$ cat src/rtl/mem_access_ctrl.sv
`default_nettype none
// +-----------------------------------------------------------------------------
// | mem_access_ctrl
// | Single-outstanding load/store initiator for the datamem port. It bounds-checks
// | each request, extends byte loads, and returns a one-cycle response.
// | Revision: 1.0
// +-----------------------------------------------------------------------------
module mem_access_ctrl #(
  parameter int MEM_BYTES = 32,
  parameter int RD_LAT    = 1
) (
  input  logic        clk,
  input  logic        rst,
  input  logic        req_valid,
  output logic        req_ready,
  input  logic        req_write,
  input  logic        req_byte,
  input  logic        req_signed,
  input  logic [15:0] req_addr,
  input  logic [15:0] req_wdata,
  output logic        resp_valid,
  output logic [15:0] resp_rdata,
  output logic        resp_fault,
  output logic [15:0] mem_address,
  output logic [15:0] mem_datain,
  output logic        mem_read,
  output logic        mem_write,
  output logic        mem_wrbyte,
  input  logic [15:0] mem_dataout
);

  localparam logic [1:0] S_IDLE  = 2'd0;
  localparam logic [1:0] S_WRITE = 2'd1;
  localparam logic [1:0] S_READ  = 2'd2;
  localparam logic [1:0] S_RESP  = 2'd3;

  localparam int              CNT_W       = (RD_LAT > 1) ? $clog2(RD_LAT) : 1;
  localparam logic [CNT_W-1:0] C_LAST_CNT = CNT_W'(RD_LAT - 1);
  localparam logic [16:0]     C_LIMIT     = 17'(MEM_BYTES);
  localparam logic [15:0]     C_LAST_ADDR = 16'(MEM_BYTES - 1);

  logic [1:0]       state_q, state_d;
  logic [CNT_W-1:0] cnt_q, cnt_d;
  logic             byte_q, byte_d;
  logic             signed_q, signed_d;
  logic             req_ready_q, req_ready_d;
  logic             resp_valid_q, resp_valid_d;
  logic [15:0]      resp_rdata_q, resp_rdata_d;
  logic             resp_fault_q, resp_fault_d;
  logic [15:0]      mem_address_q, mem_address_d;
  logic [15:0]      mem_datain_q, mem_datain_d;
  logic             mem_read_q, mem_read_d;
  logic             mem_write_q, mem_write_d;
  logic             mem_wrbyte_q, mem_wrbyte_d;

  logic             fault;
  logic [15:0]      load_data;

  // A word access at the last byte would spill past the end of datamem.
  assign fault = ({1'b0, req_addr} >= C_LIMIT) || (!req_byte && (req_addr == C_LAST_ADDR));

  always_comb begin
    load_data = mem_dataout;
    if (byte_q) begin
      load_data = {{8{signed_q & mem_dataout[7]}}, mem_dataout[7:0]};
    end
  end

  always_comb begin
    state_d       = state_q;
    cnt_d         = cnt_q;
    byte_d        = byte_q;
    signed_d      = signed_q;
    resp_valid_d  = 1'b0;
    resp_rdata_d  = resp_rdata_q;
    resp_fault_d  = resp_fault_q;
    mem_address_d = mem_address_q;
    mem_datain_d  = mem_datain_q;
    mem_read_d    = 1'b0;
    mem_write_d   = 1'b0;
    mem_wrbyte_d  = mem_wrbyte_q;

    case (state_q)
      S_IDLE: begin
        if (req_valid) begin
          mem_address_d = req_addr;
          mem_datain_d  = req_wdata;
          mem_wrbyte_d  = req_write & req_byte;
          byte_d        = req_byte;
          signed_d      = req_signed;
          if (fault) begin
            state_d      = S_RESP;
            resp_valid_d = 1'b1;
            resp_fault_d = 1'b1;
            resp_rdata_d = 16'h0000;
          end else if (req_write) begin
            state_d     = S_WRITE;
            mem_write_d = 1'b1;
          end else begin
            state_d    = S_READ;
            mem_read_d = 1'b1;
            cnt_d      = C_LAST_CNT;
          end
        end
      end
      S_WRITE: begin
        state_d      = S_RESP;
        resp_valid_d = 1'b1;
        resp_fault_d = 1'b0;
        resp_rdata_d = 16'h0000;
      end
      S_READ: begin
        if (cnt_q == '0) begin
          state_d      = S_RESP;
          resp_valid_d = 1'b1;
          resp_fault_d = 1'b0;
          resp_rdata_d = load_data;
        end else begin
          cnt_d      = cnt_q - CNT_W'(1);
          mem_read_d = 1'b1;
        end
      end
      default: state_d = S_IDLE;
    endcase

    req_ready_d = (state_d == S_IDLE);
  end

  always_ff @(posedge clk or posedge rst) begin
    if (rst) begin
      state_q       <= S_IDLE;
      cnt_q         <= '0;
      byte_q        <= 1'b0;
      signed_q      <= 1'b0;
      req_ready_q   <= 1'b1;
      resp_valid_q  <= 1'b0;
      resp_rdata_q  <= 16'h0000;
      resp_fault_q  <= 1'b0;
      mem_address_q <= 16'h0000;
      mem_datain_q  <= 16'h0000;
      mem_read_q    <= 1'b0;
      mem_write_q   <= 1'b0;
      mem_wrbyte_q  <= 1'b0;
    end else begin
      state_q       <= state_d;
      cnt_q         <= cnt_d;
      byte_q        <= byte_d;
      signed_q      <= signed_d;
      req_ready_q   <= req_ready_d;
      resp_valid_q  <= resp_valid_d;
      resp_rdata_q  <= resp_rdata_d;
      resp_fault_q  <= resp_fault_d;
      mem_address_q <= mem_address_d;
      mem_datain_q  <= mem_datain_d;
      mem_read_q    <= mem_read_d;
      mem_write_q   <= mem_write_d;
      mem_wrbyte_q  <= mem_wrbyte_d;
    end
  end

  assign req_ready   = req_ready_q;
  assign resp_valid  = resp_valid_q;
  assign resp_rdata  = resp_rdata_q;
  assign resp_fault  = resp_fault_q;
  assign mem_address = mem_address_q;
  assign mem_datain  = mem_datain_q;
  assign mem_read    = mem_read_q;
  assign mem_write   = mem_write_q;
  assign mem_wrbyte  = mem_wrbyte_q;

endmodule
`default_nettype wire

$ cat config.mk
export PLATFORM = asap7
export DESIGN_NAME = mem_access_ctrl
export DESIGN_NICKNAME = d
export VERILOG_FILES = /design/src/rtl/mem_access_ctrl.sv
export SDC_FILE = /design/constraint.sdc
export NUM_CORES = 1
export LEC_CHECK = 0
export BUFFER_PORTS_ARGS = -buffer_cell BUFx2_ASAP7_75t_R
export CORE_MARGIN = 1
export CORE_UTILIZATION = 55
export CORNER = TC
export DETAILED_ROUTE_END_ITERATION = 8
export GPL_TIMING_DRIVEN = 1
export PLACE_DENSITY_LB_ADDON = 0.2
export SETUP_SLACK_MARGIN = 40.0
export SKIP_LAST_GASP = 1
export SLEW_MARGIN = 20
export SYNTH_ARGS = -nofsm -noshare
export SYNTH_HDL_FRONTEND = slang
export SYNTH_SLANG_ARGS = --single-unit
$ cat constraint.sdc
# times in ps, capacitances in fF
create_clock -name clk -period 500 [get_ports clk]
set_input_delay 100 -clock clk [delete_from_list [all_inputs] [get_ports clk]]
set_output_delay 100 -clock clk [all_outputs]
set_load 1 [all_outputs]
Word-level counts from Yosys, hierarchy flattened
Index checks and enable logic that the tools add are counted.
{"block": "op_classes", "addsub": 1, "order_cmp": 1, "n_eq_ne": 8, "muxes": 32, "bitwise": 2, "reduce_logical": 10}
{"operator": "16-bit two-way mux", "count": 4}
{"operator": "16-bit case mux with 3 select lines", "count": 1}
{"operator": "1-bit two-way mux", "count": 18}
{"operator": "16-bit by 5-bit == test with 1-bit output, second input constant", "count": 1}
{"operator": "16-bit by 6-bit greater-or-equal comparator with 1-bit output, second input constant", "count": 1}
{"operator": "2-bit inequality test, second input constant", "count": 5}
{"operator": "2-bit two-way mux", "count": 4}
{"operator": "4-bit AND reduction", "count": 2}
{"operator": "1-bit case mux with 3 select lines", "count": 2}
{"operator": "2-bit case mux with 3 select lines", "count": 1}
{"operator": "2-bit logical NOT", "count": 2}
{"operator": "1-bit case mux with 2 select lines", "count": 2}
{"operator": "3-bit nonzero test", "count": 1}
{"operator": "1-bit AND", "count": 2}
{"operator": "2-bit by 1-bit == test with 1-bit output, second input constant", "count": 1}
{"operator": "2-bit == test, second input constant", "count": 1}
{"operator": "2-bit AND reduction", "count": 1}
{"operator": "2-bit nonzero test", "count": 1}
{"operator": "1-bit logical AND", "count": 1}
{"operator": "1-bit logical NOT", "count": 1}
{"operator": "1-bit logical OR", "count": 1}
{"operator": "1-bit subtractor, second input constant", "count": 1}
{"block": "word_totals", "regBits": 59, "input_bits": 54}

Depth between registers and ports, before layout
Gate-level depths: netlist (run 1).
{"block": "logic_depth", "depth_word": 7, "ltp_mapped": 6}

Worst setup path before layout (run 1)
No wires, ideal clock.
{"block": "synth_timing", "path_type": "input-to-reg", "startpoint": "input req_addr[15]", "endpoint": "register resp_rdata_q[7], in the netlist resp_rdata[7]", "setup_time_ps": 20.8, "t_arrival_ps": 274.4, "required_time_ps": 479.2, "slack_ps": 204.8, "path_stages": 5, "path_buffers": 1, "cell_sequence": "OR4x1 > OR5x1 > OAI21x1 > BUFx6f > AO32x2"}
{"block": "synth_between", "elab_chain_cells": 5, "elab_cells_between_ends": 6, "cone_classes": "1 x order compare; 2 x eq/ne; 3 x reduce/logical"}
{"item": "from (decl)", "line": "19", "source": "input logic [15:0] req_addr,"}
{"item": "branches (longest 2 deep; another with 16-bit by 6-bit greater-or-equal comparator with 1-bit output)"}
{"item": "1-bit logical OR (*)", "line": "60", "source": "assign fault = ({1'b0, req_addr} >= C_LIMIT) || (!req_byte && (req_addr == C_LAST_ADDR));"}
{"item": "2-bit inequality test (no source line) (*)"}
{"item": "4-bit AND reduction (no source line) (*)"}
{"item": "to (signal assigned)", "line": "151", "source": "resp_rdata_q <= resp_rdata_d;"}
{"item": "to (decl)", "line": "48", "source": "logic [15:0] resp_rdata_q, resp_rdata_d;"}
Mark *: on every way between the ends.
A chain may end at the register's enable or synchronous reset.

Final worst setup path (run 1)
{"block": "layout_timing", "startpoint": "register state_q[0]", "endpoint": "register resp_rdata_q[7], in the netlist resp_rdata[7]"}
{"block": "layout_between", "elab_chain_cells": 3, "elab_cells_between_ends": 9, "cone_classes": "5 x eq/ne; 1 x mux; 3 x reduce/logical"}
{"item": "from (decl)", "line": "42", "source": "logic [1:0] state_q, state_d;"}
{"item": "from (signal assigned)", "line": "145", "source": "state_q <= state_d;"}
{"item": "2-bit == test (tied with other cells)", "line": "83", "source": "case (state_q)"}
{"item": "2-bit inequality test (no source line) / 3-bit nonzero test (equally long branches)"}
{"item": "4-bit AND reduction (no source line)"}
Parallel ways exist; a longest one is shown, timed or not.

==> results of run 1 <==
-- how the worst max path moves through the flow --
| stage | slack (ps) | cells past startpoint | from | to |
|---|---|---|---|---|
| 2_1_floorplan | 178 | 1 | rst | req_ready$_DFF_PP1_ |
| 3_5_place_dp | 154 | 5 | req_addr[15] | resp_rdata[7]$_DFFE_PP0P_ |
| 3_3_place_gp | 156 | 5 | req_addr[15] | resp_rdata[7]$_DFFE_PP0P_ |
| 6_report | 162 | 4 | state_q[0]$_DFF_PP0_ | resp_rdata[7]$_DFFE_PP0P_ |
| 4_1_cts | 162 | 4 | state_q[0]$_DFF_PP0_ | resp_rdata[7]$_DFFE_PP0P_ |
| 5_1_grt | 151 | 4 | state_q[0]$_DFF_PP0_ | resp_rdata[7]$_DFFE_PP0P_ |
-- final cells by class --
cell class,count,area [um^2]
flip-flops and latches,58,22.0
fillers,375,16.0
multi-input cells,122,12.3
repair buffers,109,7.98
inverters,62,2.73
tie cells,58,2.54
well taps,60,1.75
clock buffers,16,1.66
-- power groups by stage --
stage	combinational, mW	sequential (mW)	clock, mW
6_report	0.273	0.257	0.102
5_1_grt	0.288	0.261	0.107
4_1_cts	0.275	0.257	0.102
3_5_place_dp	0.274	0.262	0
3_3_place_gp	0.271	0.261	0
2_1_floorplan	0.215	0.249	0
-- worst max-delay path: stages (launching register included) --
cell	delay [ps]
DFFASRHQNx1	107
XOR2x2	51
OR5x1	53
OAI21x1	56
AO32x2	51
-- through the flow --
| stage | instance area [um^2] | power (mW) |
|---|---|---|
| final | 50.9 | 0.632 |
| after global routing | 50.9 | 0.656 |
| after CTS | 50.9 | 0.635 |
| after detailed placement | 49.3 | 0.536 |
| after global placement | 49.3 | 0.532 |
| after floorplan | 40.5 | 0.464 |
-- synthesized netlist by cell type --
cell         number  area [um^2]
AND4x1            1        0.102
AND5x1            2        0.233
AO21x1            9        0.787
AO31x2            1        0.233
AO32x1            7        0.816
AO32x2            1        0.131
AOI21x1           8        0.933
BUFx2            10        0.729
BUFx6f            2        0.292
DFFASRHQNx1      58         22.0
INVx1            62         2.71
NAND2x1          44         3.85
NAND3x1           1        0.160
NOR2x1            1       0.0875
OA21x2           36         3.67
OAI21x1           1        0.117
OAI22x1           1        0.146
OR2x2             1       0.0875
OR3x1             1       0.0875
OR4x1             4        0.408
OR5x1             1        0.117
TIEHIx1           1       0.0437
XNOR2x2           1        0.160
XOR2x2            1        0.160
-- flip-flops by register name, indices dropped and copies added, names as in the netlist --
register	cells
mem_address	16
mem_datain	16
resp_rdata	16
state_q	2
byte_q	1
mem_read	1
mem_wrbyte	1
mem_write	1
req_ready	1
resp_fault	1
resp_valid	1
signed_q	1
-- per-layer routing --
layer	GRT usage, %	up-vias
M2	17.4	1433
M3	15.8	217
M6	0	0
M5	5.49	0
M4	4.00	73
M1	-	1068
M7	0	-
-- cells by family (layout without fill, tap and decap cells) --
family | after synthesis | in the layout
AOI/OAI and AO/OA | 64 | 64
DFF | 58 | 58
xor gates and xnor gates | 2 | 2
buffers and inverters | 74 | 187
other | 1 | 58
and+or+nand+nor | 56 | 56
==> results by group, run 1 <==
Placed design
  • Global placement routability congestion: 0.538
  • Number of port buffers: 107
  • Detailed Place HPWL: 563 um
  • Cells after DPL: 469
  • Pre-CTS setup slack: 154 ps

Clock network
  • Reg clk slew, reported paths: 30 ps
  • CTS buffer count: 9
  • Clk buf depth: 2
  • Clk root buf: BUFx2
  • Post_cts resized: 0
  • CTS tree: done
  • CTS H-Tree Depth: 3
  • Cts hold-fix bufs: 0
  • Clk sinks: 58
  • Post-CTS setup buffer count: 0
  • Worst skew pair latency: 58 ps

Pwr
  • Psw: 218 uW
  • Sequential share of power: 40.7%
  • Power per cell area: 12400 nW/um^2
  • Peak supply drop: 4.35 mV
  • Internal power: 413 uW
  • Switch share: 34.6%
  • Power share of the combinational group: 43.2%
  • LEAKAGE: 32.8 nW
  • Clk pwr share: 16.1%

Synth
  • Adder-Cell Fraction of Synth Area: 0%
  • Yosys cell types: 24
  • #FFs+latches synth: 58
  • Mean area per synthesized cell: 0.149 um^2
  • Largest family of logic cells by synthesized area: compound AO/OA/AOI/OAI gates
  • Part of the Yosys area used for sequential elements: 57.8%
  • Post-synthesis compound-gate area fraction: 18.0%
  • Xor/xnor share of the synthesized area: 0.843%
  • Simple-Gate Fraction of Synth Area: 13.5%
  • Mapped Cells: 255
  • Mapped Area: 38.1 um^2
  • Syn. warnings: 1

Finish
  • Most common library cell in the layout ignoring fill and taps: BUFx2
  • Commonest non-fill, non-tap cells in the layout: BUFx2, INVx1, DFFASRHQNx1, TIEHIx1, NAND2x1
  • Area growth syn-to-layout: 33.8%
  • # nets final: 474
  • Post-Layout Cell Count: 485
  • # diodes: 0
  • Share of cells above drive strength 1: 39.3%
  • Final Util: 76.1%

Timing
  • Setup violations, final: 0
  • WHS: 58.0 ps
  • RSZ-0062 raised after global routing: no
  • Worst Max-Slew Pin Slew: 220 ps
  • Setup TNS: 0 ps
  • Max-slew headroom: 31.1%
  • Fmax: 2.96 GHz
  • Worst Skew: 4.85 ps
  • Slew Viols, Final: 0
  • Final setup margin: 162 ps
  • Tcrit/Tclk final: 67.7%
  • Final Hold Fails: 0
  • Fin crit period: 338 ps

Critical path
  • Crit. End Element: flip-flop
  • Critical path type: flip-flop to flip-flop
  • Data required, critical path: 541 ps
  • Reg-to-reg slack, setup: 162 ps
  • Arr. time, crit path: 379 ps
  • CP Max Fanout: 17
  • CP startpoint kind: flip-flop
  • Reg2Reg Depth: 4
  • RR Endpoint: resp_rdata[7]$_DFFE_PP0P_
  • R2R Path Start: state_q[0]$_DFF_PP0_

GRT
  • GRT Util Overall: 8.58%
  • First-pass GRT wire length: 1190 um
  • Vias in the first global route: 2662
  • Grt total ovfl: 0
  • Largest net degree at the start of global routing: 72

Floorplanning
  • # rows: 30
  • # IOs: 108
  • Chip Height: 10.3 um
  • Core Region: 66.9 um^2
  • Die outline width: 10.3 um
  • Initial core utilization: 56.9%
  • Die area: 106 um^2

Detailed routing
  • M4 WL: 91 um
  • Final WL: 732 um
  • DRT iter0 DRCs: 80
  • Routed Antenna Nets: 0
  • Routed wire length per instance: 1.51 um
  • Highest Signal Layer: M5
  • Wire length on M3: 341 um
  • M2 WL: 239 um
  • DRC: 0
  • DR vias: 2791
  • DRT Pass-1 Iters: 4
  • DR vias/cell: 5.75

Hold path
  • Hold Path Depth: 2
  • Min-Delay Endpoint: mem_datain[15]$_DFFE_PP0P_
  • Min-delay worst type: input pin to flip-flop
  • Worst Hold Launch: req_wdata[15]

Flow run
  • # Max-Cap Violations: 0

Run status
  • Status: completed
(Power assumes the default switching activity.)
==> run 2: changes to the inputs <==
--- a/config.mk
+++ b/config.mk
@@ -7,7 +7,7 @@
 export LEC_CHECK = 0
 export BUFFER_PORTS_ARGS = -buffer_cell BUFx2_ASAP7_75t_R
 export CORE_MARGIN = 1
-export CORE_UTILIZATION = 55
+export CORE_UTILIZATION = 46
 export CORNER = TC
 export DETAILED_ROUTE_END_ITERATION = 8
 export GPL_TIMING_DRIVEN = 1
==> constraint.sdc (replaced) <==
# times in ps, capacitances in fF
create_clock -name clk -period 285 [get_ports clk]
set_input_delay 57 -clock clk [delete_from_list [all_inputs] [get_ports clk]]
set_output_delay 57 -clock clk [all_outputs]
set_load 1 [all_outputs]
==> run 2 against run 1 <==
  * Clock power is 75% higher
  * First-iteration DRC count shrank 25%
  * Via count is 0.86% lower
  * Cell area grew 2.5%
  * Non-clock buffer count is 8 higher
  * Worst hold slack lost 42 ps
  * Die area grew 16%
  * Cell count rose by 2.9%
  * Critical path depth is the same
  * Combinational power up 96%
  * Clock skew decreased by 0.36 ps
  * Sequential power increased by 68%
  * Critical endpoint is now mem_datain[7]$_DFFE_PP0P_
  * Highest routed layer unchanged
==> results by group, run 2 (synthesis results as in run 1) <==
Detailed routing
  • Routed wire length per instance: 1.55 um
  • Final WL: 772 um
  • DR vias: 2767
  • Routed Antenna Nets: 0
  • DRT Pass-1 Iters: 4
  • DRC: 0
  • DR vias/cell: 5.55
  • DRT iter0 DRCs: 60

Finish
  • # diodes: 0
  • Area growth syn-to-layout: 37.2%
  • Post-Layout Cell Count: 499
  • Post-route cell area: 52.2 um^2
  • Share of cells above drive strength 1: 40.4%
  • Final Util: 65.0%
  • FF/Latch Area: 22.0 um^2
  • Commonest non-fill, non-tap cells in the layout: BUFx2, INVx1, DFFASRHQNx1, TIEHIx1, NAND2x1
  • Area of the multi-input gates: 12.5 um^2
  • Fillcell total: 458
  • Most common library cell in the layout ignoring fill and taps: BUFx2
  • # nets final: 483

Clock network
  • Reg clk slew, reported paths: 30 ps
  • Clk sinks: 58
  • CTS tree: done
  • Worst skew pair latency: 58 ps
  • CTS H-Tree Depth: 3
  • Clk buf depth: 2
  • Clk root buf: BUFx2
  • CTS buffer count: 9

Floorplanning
  • # rows: 33
  • Chip Height: 11.1 um
  • Core Region: 80.4 um^2
  • Die outline width: 11.1 um
  • Die area: 123 um^2
  • Initial core utilization: 47.4%
  • # IOs: 108

Timing
  • Worst Skew: 4.50 ps
  • Final Hold Fails: 0
  • Fmax: 4.06 GHz
  • Tcrit/Tclk final: 86.4%
  • RSZ-0062 raised after global routing: yes
  • Setup TNS: 0 ps
  • Worst Max-Slew Pin Slew: 119 ps
  • Max-slew headroom: 62.8%
  • Setup violations, final: 0
  • Slew Viols, Final: 0
  • Fin crit period: 246 ps

Placed design
  • Placed instance area: 50.1 um^2
  • Global placement routability congestion: 0.578
  • Cells after DPL: 481
  • Number of port buffers: 107
  • Detailed Place HPWL: 608 um

Pwr
  • Power share of the combinational group: 46.7%
  • Clk pwr share: 15.5%
  • Internal power: 753 uW
  • Sequential share of power: 37.8%
  • Peak supply drop: 5.04 mV
  • Switch share: 34.4%
  • Power per cell area: 22000 nW/um^2
  • Total power draw: 1.15 mW
  • Psw: 394 uW
  • LEAKAGE: 34.6 nW

GRT
  • Vias in the first global route: 2842
  • First-pass GRT wire length: 1260 um
  • GRT Util Overall: 8.04%
  • Grt total ovfl: 0
  • Largest net degree at the start of global routing: 49

Critical path
  • Critical path type: flip-flop to flip-flop
  • Buf/Inv on CP: 2
  • CP delay by family, top: buffers and inverters
  • Crit. End Element: flip-flop
  • CP Cell Sequence: BUFx4f, NAND3x1, BUFx12, OA21x2
  • Reg-to-reg slack, setup: 39 ps
  • CP startpoint kind: flip-flop
  • Arr. time, crit path: 286 ps
  • CP Max Fanout: 48
  • Data required, critical path: 325 ps
  • CP peak stage delay: 69 ps
  • Cell at the slowest stage of the critical path: DFFASRHQNx1

Flow run
  • # Max-Cap Violations: 0

Run status
  • Status: completed

Hold path
  • Min-delay worst type: input pin to flip-flop
## run 2: cell types whose count changed in the layout (fill, tap and decap cells not counted), sizes merged
cell   change
OAI21      +1
BUF        +7
## run 2: worst paths after layout
path,start,end,cells past startpoint
setup / recovery,state_q[0]$_DFF_PP0_,mem_datain[7]$_DFFE_PP0P_,4
hold / removal,req_wdata[15],mem_datain[15]$_DFFE_PP0P_,2
setup reg to reg,state_q[0]$_DFF_PP0_,mem_datain[7]$_DFFE_PP0P_,4
hold reg to reg,resp_fault$_DFFE_PP0P_,resp_fault$_DFFE_PP0P_,1
max in group asynchronous,rst,mem_datain[7]$_DFFE_PP0P_,3
min in group asynchronous,rst,mem_write$_DFF_PP0_,2
## run 2: per-layer routing
layer | global-route usage, % | part of all wire, % | wire (um)
M7 | 0 | 0 | 0
M6 | 0 | 0 | 0
M5 | 4.33 | 7.3 | 56
M4 | 4.17 | 12 | 94
M3 | 15.1 | 46 | 352
M2 | 16.3 | 35 | 268
## run 2: worst reg2reg max path, delay by kind of cell, from the launching register on
family,cells,stage delay (ps)
compound gates,1,50
buf+inv,2,77
flops,1,69
simple gates,1,31
## run 2: power groups by stage
stage	clock, mW	sequential [mW]	combinational (mW)
finish	0.178	0.433	0.536
global route	0.189	0.439	0.568
CTS	0.180	0.434	0.535
detailed placement	0	0.441	0.523
global placement	0	0.440	0.516
floorplan	0	0.436	0.378
## run 2: cell type report
cell class | count | share of cell area (%)
multi-input combinational | 123 | 23.9
sequential | 58 | 42.1
inverter | 62 | 5.22
tie | 58 | 4.86
tap | 66 | 3.69
clock buffer | 15 | 3.10
timing repair buffer | 117 | 17.2
## run 2: through the flow
stage | worst slack (ps) | hold WS, ps
finish | 38.6 | 15.7
global route | 32.3 | 9.91
CTS | 36.9 | 14.2
detailed placement | 2.63 | 58.4
global placement | 6.04 | 57.2
floorplan | 21.9 | 55.0
## run 2: repair_timing
action,CTS,global route
pin swaps,2,5
hold buffers,0,0
hold endpoints to repair,0,0
setup buffers,1,1
gates cloned,1,0
gates resized for setup,4,1
endpoints found under the setup margin,12,36
==> run 3: changes to the inputs <==
--- a/config.mk
+++ b/config.mk
@@ -5,7 +5,7 @@
 export SDC_FILE = /design/constraint.sdc
 export NUM_CORES = 1
 export LEC_CHECK = 0
-export BUFFER_PORTS_ARGS = -buffer_cell BUFx2_ASAP7_75t_R
+export BUFFER_PORTS_ARGS = -buffer_cell BUFx4_ASAP7_75t_R
 export CORE_MARGIN = 1
 export CORE_UTILIZATION = 46
 export CORNER = TC
==> run 3 against run 2 <==
  * Die area stayed put
  * Non-clock buffer count is 1 higher
  * Routed wire length is 2.3% lower
  * Sequential share of layout area is 2.4 points lower
  * Utilization is 3.9 points higher
  * Flip-flop and latch count stayed put
  * Maximum frequency is 4.1% lower
  * Critical path type unchanged
==> results by group, run 3 (synthesis results as in run 1) <==
Critical path
  • CP delay by family, top: buffers and inverters
  • R2R Path Start: state_q[0]$_DFF_PP0_
  • Reg2Reg Depth: 4
  • CP Max Fanout: 48
  • Data required, critical path: 326 ps
  • RR Endpoint: mem_datain[10]$_DFFE_PP0P_
  • Critical path type: flip-flop to flip-flop
  • CP Cell Sequence: BUFx6f, NAND3x1, BUFx12, OA21x2
  • Cell at the slowest stage of the critical path: DFFASRHQNx1
  • Buf/Inv on CP: 2
  • Crit. End Element: flip-flop
  • Arr. time, crit path: 298 ps
  • Reg-to-reg slack, setup: 28 ps
  • CP peak stage delay: 72 ps
  • Critical path launch point: state_q[0]$_DFF_PP0_
  • CP startpoint kind: flip-flop

Clock network
  • Worst skew pair latency: 59 ps
  • Reg clk slew, reported paths: 31 ps
  • Cts hold-fix bufs: 0
  • CTS H-Tree Depth: 3
  • CTS buffer count: 9
  • Clk buf depth: 2
  • Clk sinks: 58
  • Clk root buf: BUFx2
  • CTS tree: done

Placed design
  • Detailed Place HPWL: 599 um
  • Cells after DPL: 482
  • Number of port buffers: 107
  • Pre-CTS setup slack: -3.09 ps
  • Placed instance area: 53.3 um^2
  • Global placement routability congestion: 0.556

Timing
  • RSZ-0062 raised after global routing: yes
  • Fmax: 3.89 GHz
  • Tcrit/Tclk final: 90.1%
  • WHS: 19.6 ps
  • Slew Viols, Final: 0
  • Final Hold Fails: 0
  • Setup violations, final: 0
  • Final setup margin: 28.2 ps
  • Max-slew headroom: 66.5%
  • Fin crit period: 257 ps
  • Worst Skew: 4.53 ps
  • Setup TNS: 0 ps
  • Worst Max-Slew Pin Slew: 107 ps

Finish
  • Fillcell total: 474
  • Commonest non-fill, non-tap cells in the layout: BUFx4, INVx1, DFFASRHQNx1, TIEHIx1, NAND2x1
  • Area growth syn-to-layout: 45.4%
  • Most common library cell in the layout ignoring fill and taps: BUFx4
  • Share of cells above drive strength 1: 40.8%
  • Final Util: 68.9%
  • # nets final: 483
  • Post-route cell area: 55.3 um^2
  • Post-Layout Cell Count: 500
  • # diodes: 0

Detailed routing
  • DRC: 0
  • DR vias/cell: 5.54
  • Routed Antenna Nets: 0
  • DR vias: 2772
  • Routed wire length per instance: 1.51 um
  • M4 WL: 89 um
  • DRT iter0 DRCs: 46
  • M2 WL: 258 um
  • DRT Pass-1 Iters: 2
  • Final WL: 754 um
  • Wire length on M3: 353 um

GRT
  • Vias in the first global route: 2756
  • GRT Util Overall: 7.81%
  • Largest net degree at the start of global routing: 49
  • First-pass GRT wire length: 1220 um
  • Grt total ovfl: 0

Pwr
  • Power per cell area: 21800 nW/um^2
  • Total power draw: 1.21 mW
  • LEAKAGE: 40.8 nW
  • Peak supply drop: 5.19 mV

Floorplanning
  • Initial core utilization: 47.4%
  • Die outline width: 11.1 um
  • # IOs: 108
  • Die area: 123 um^2
  • Chip Height: 11.1 um
  • # rows: 33
  • Core Region: 80.4 um^2

Hold path
  • Min-delay worst type: input pin to asynchronous set/reset pin

Run status
  • Status: completed

Flow run
  • # Max-Cap Violations: 0
==> run 3: cell types whose count changed in the layout (fill, tap and decap cells not counted), moves of 2 or more <==
cell,before,now
BUFx10,4,2
BUFx2,118,10
INVx3,0,2
BUFx6f,2,4
BUFx4,0,107
==> run 3: worst max-delay path by stage <==
stage,end,cells after the start
2_1_floorplan,resp_rdata[7]$_DFFE_PP0P_,5
3_3_place_gp,resp_rdata[11]$_DFFE_PP0P_,6
3_5_place_dp,resp_rdata[8]$_DFFE_PP0P_,6
4_1_cts,resp_rdata[4]$_DFFE_PP0P_,5
5_1_grt,resp_rdata[4]$_DFFE_PP0P_,5
6_report,mem_datain[10]$_DFFE_PP0P_,4
==> run 3: area by class of cell <==
type	count	area [um^2]	area share (%)
clock buffer	13	1.31	2.37
tie	58	2.54	4.58
inverter	62	2.73	4.93
multi-input combinational	122	12.3	22.3
sequential	58	22.0	39.7
tap	66	1.92	3.48
clock inverter	3	0.233	0.422
timing repair buffer	118	12.3	22.2
==> run 3: what timing repair did <==
item / 4_1_cts / 5_1_grt
setup buffers: 2 / 0
endpoints found under the hold margin: 0 / 0
resized for setup: 2 / 4
endpoints found under the setup margin: 24 / 39
pin swaps: 3 / 3
==> run 3: worst reg2reg max path: cells and delay by family (launching register included) <==
| kind | cells | stage delay, ps |
|---|---|---|
| compound gates | 1 | 62 |
| simple gates | 1 | 32 |
| flops | 1 | 72 |
| buf+inv | 2 | 73 |
==> run 3: report_power, final <==
group	switching, mW	leakage (nW)	total (mW)	internal (mW)
combinational	0.252	28.6	0.606	0.353
clock	0.0880	1.79	0.168	0.0802
sequential	0.0587	10.3	0.434	0.375
==> run 3: layer usage <==
layer  GRT usage (%)  vias to the layer above
M4              3.94                       66
M5              3.99                        2
M1                 -                     1086
M7                 0                        -
M3              14.8                      163
M2              16.0                     1455
M6                 0                        0
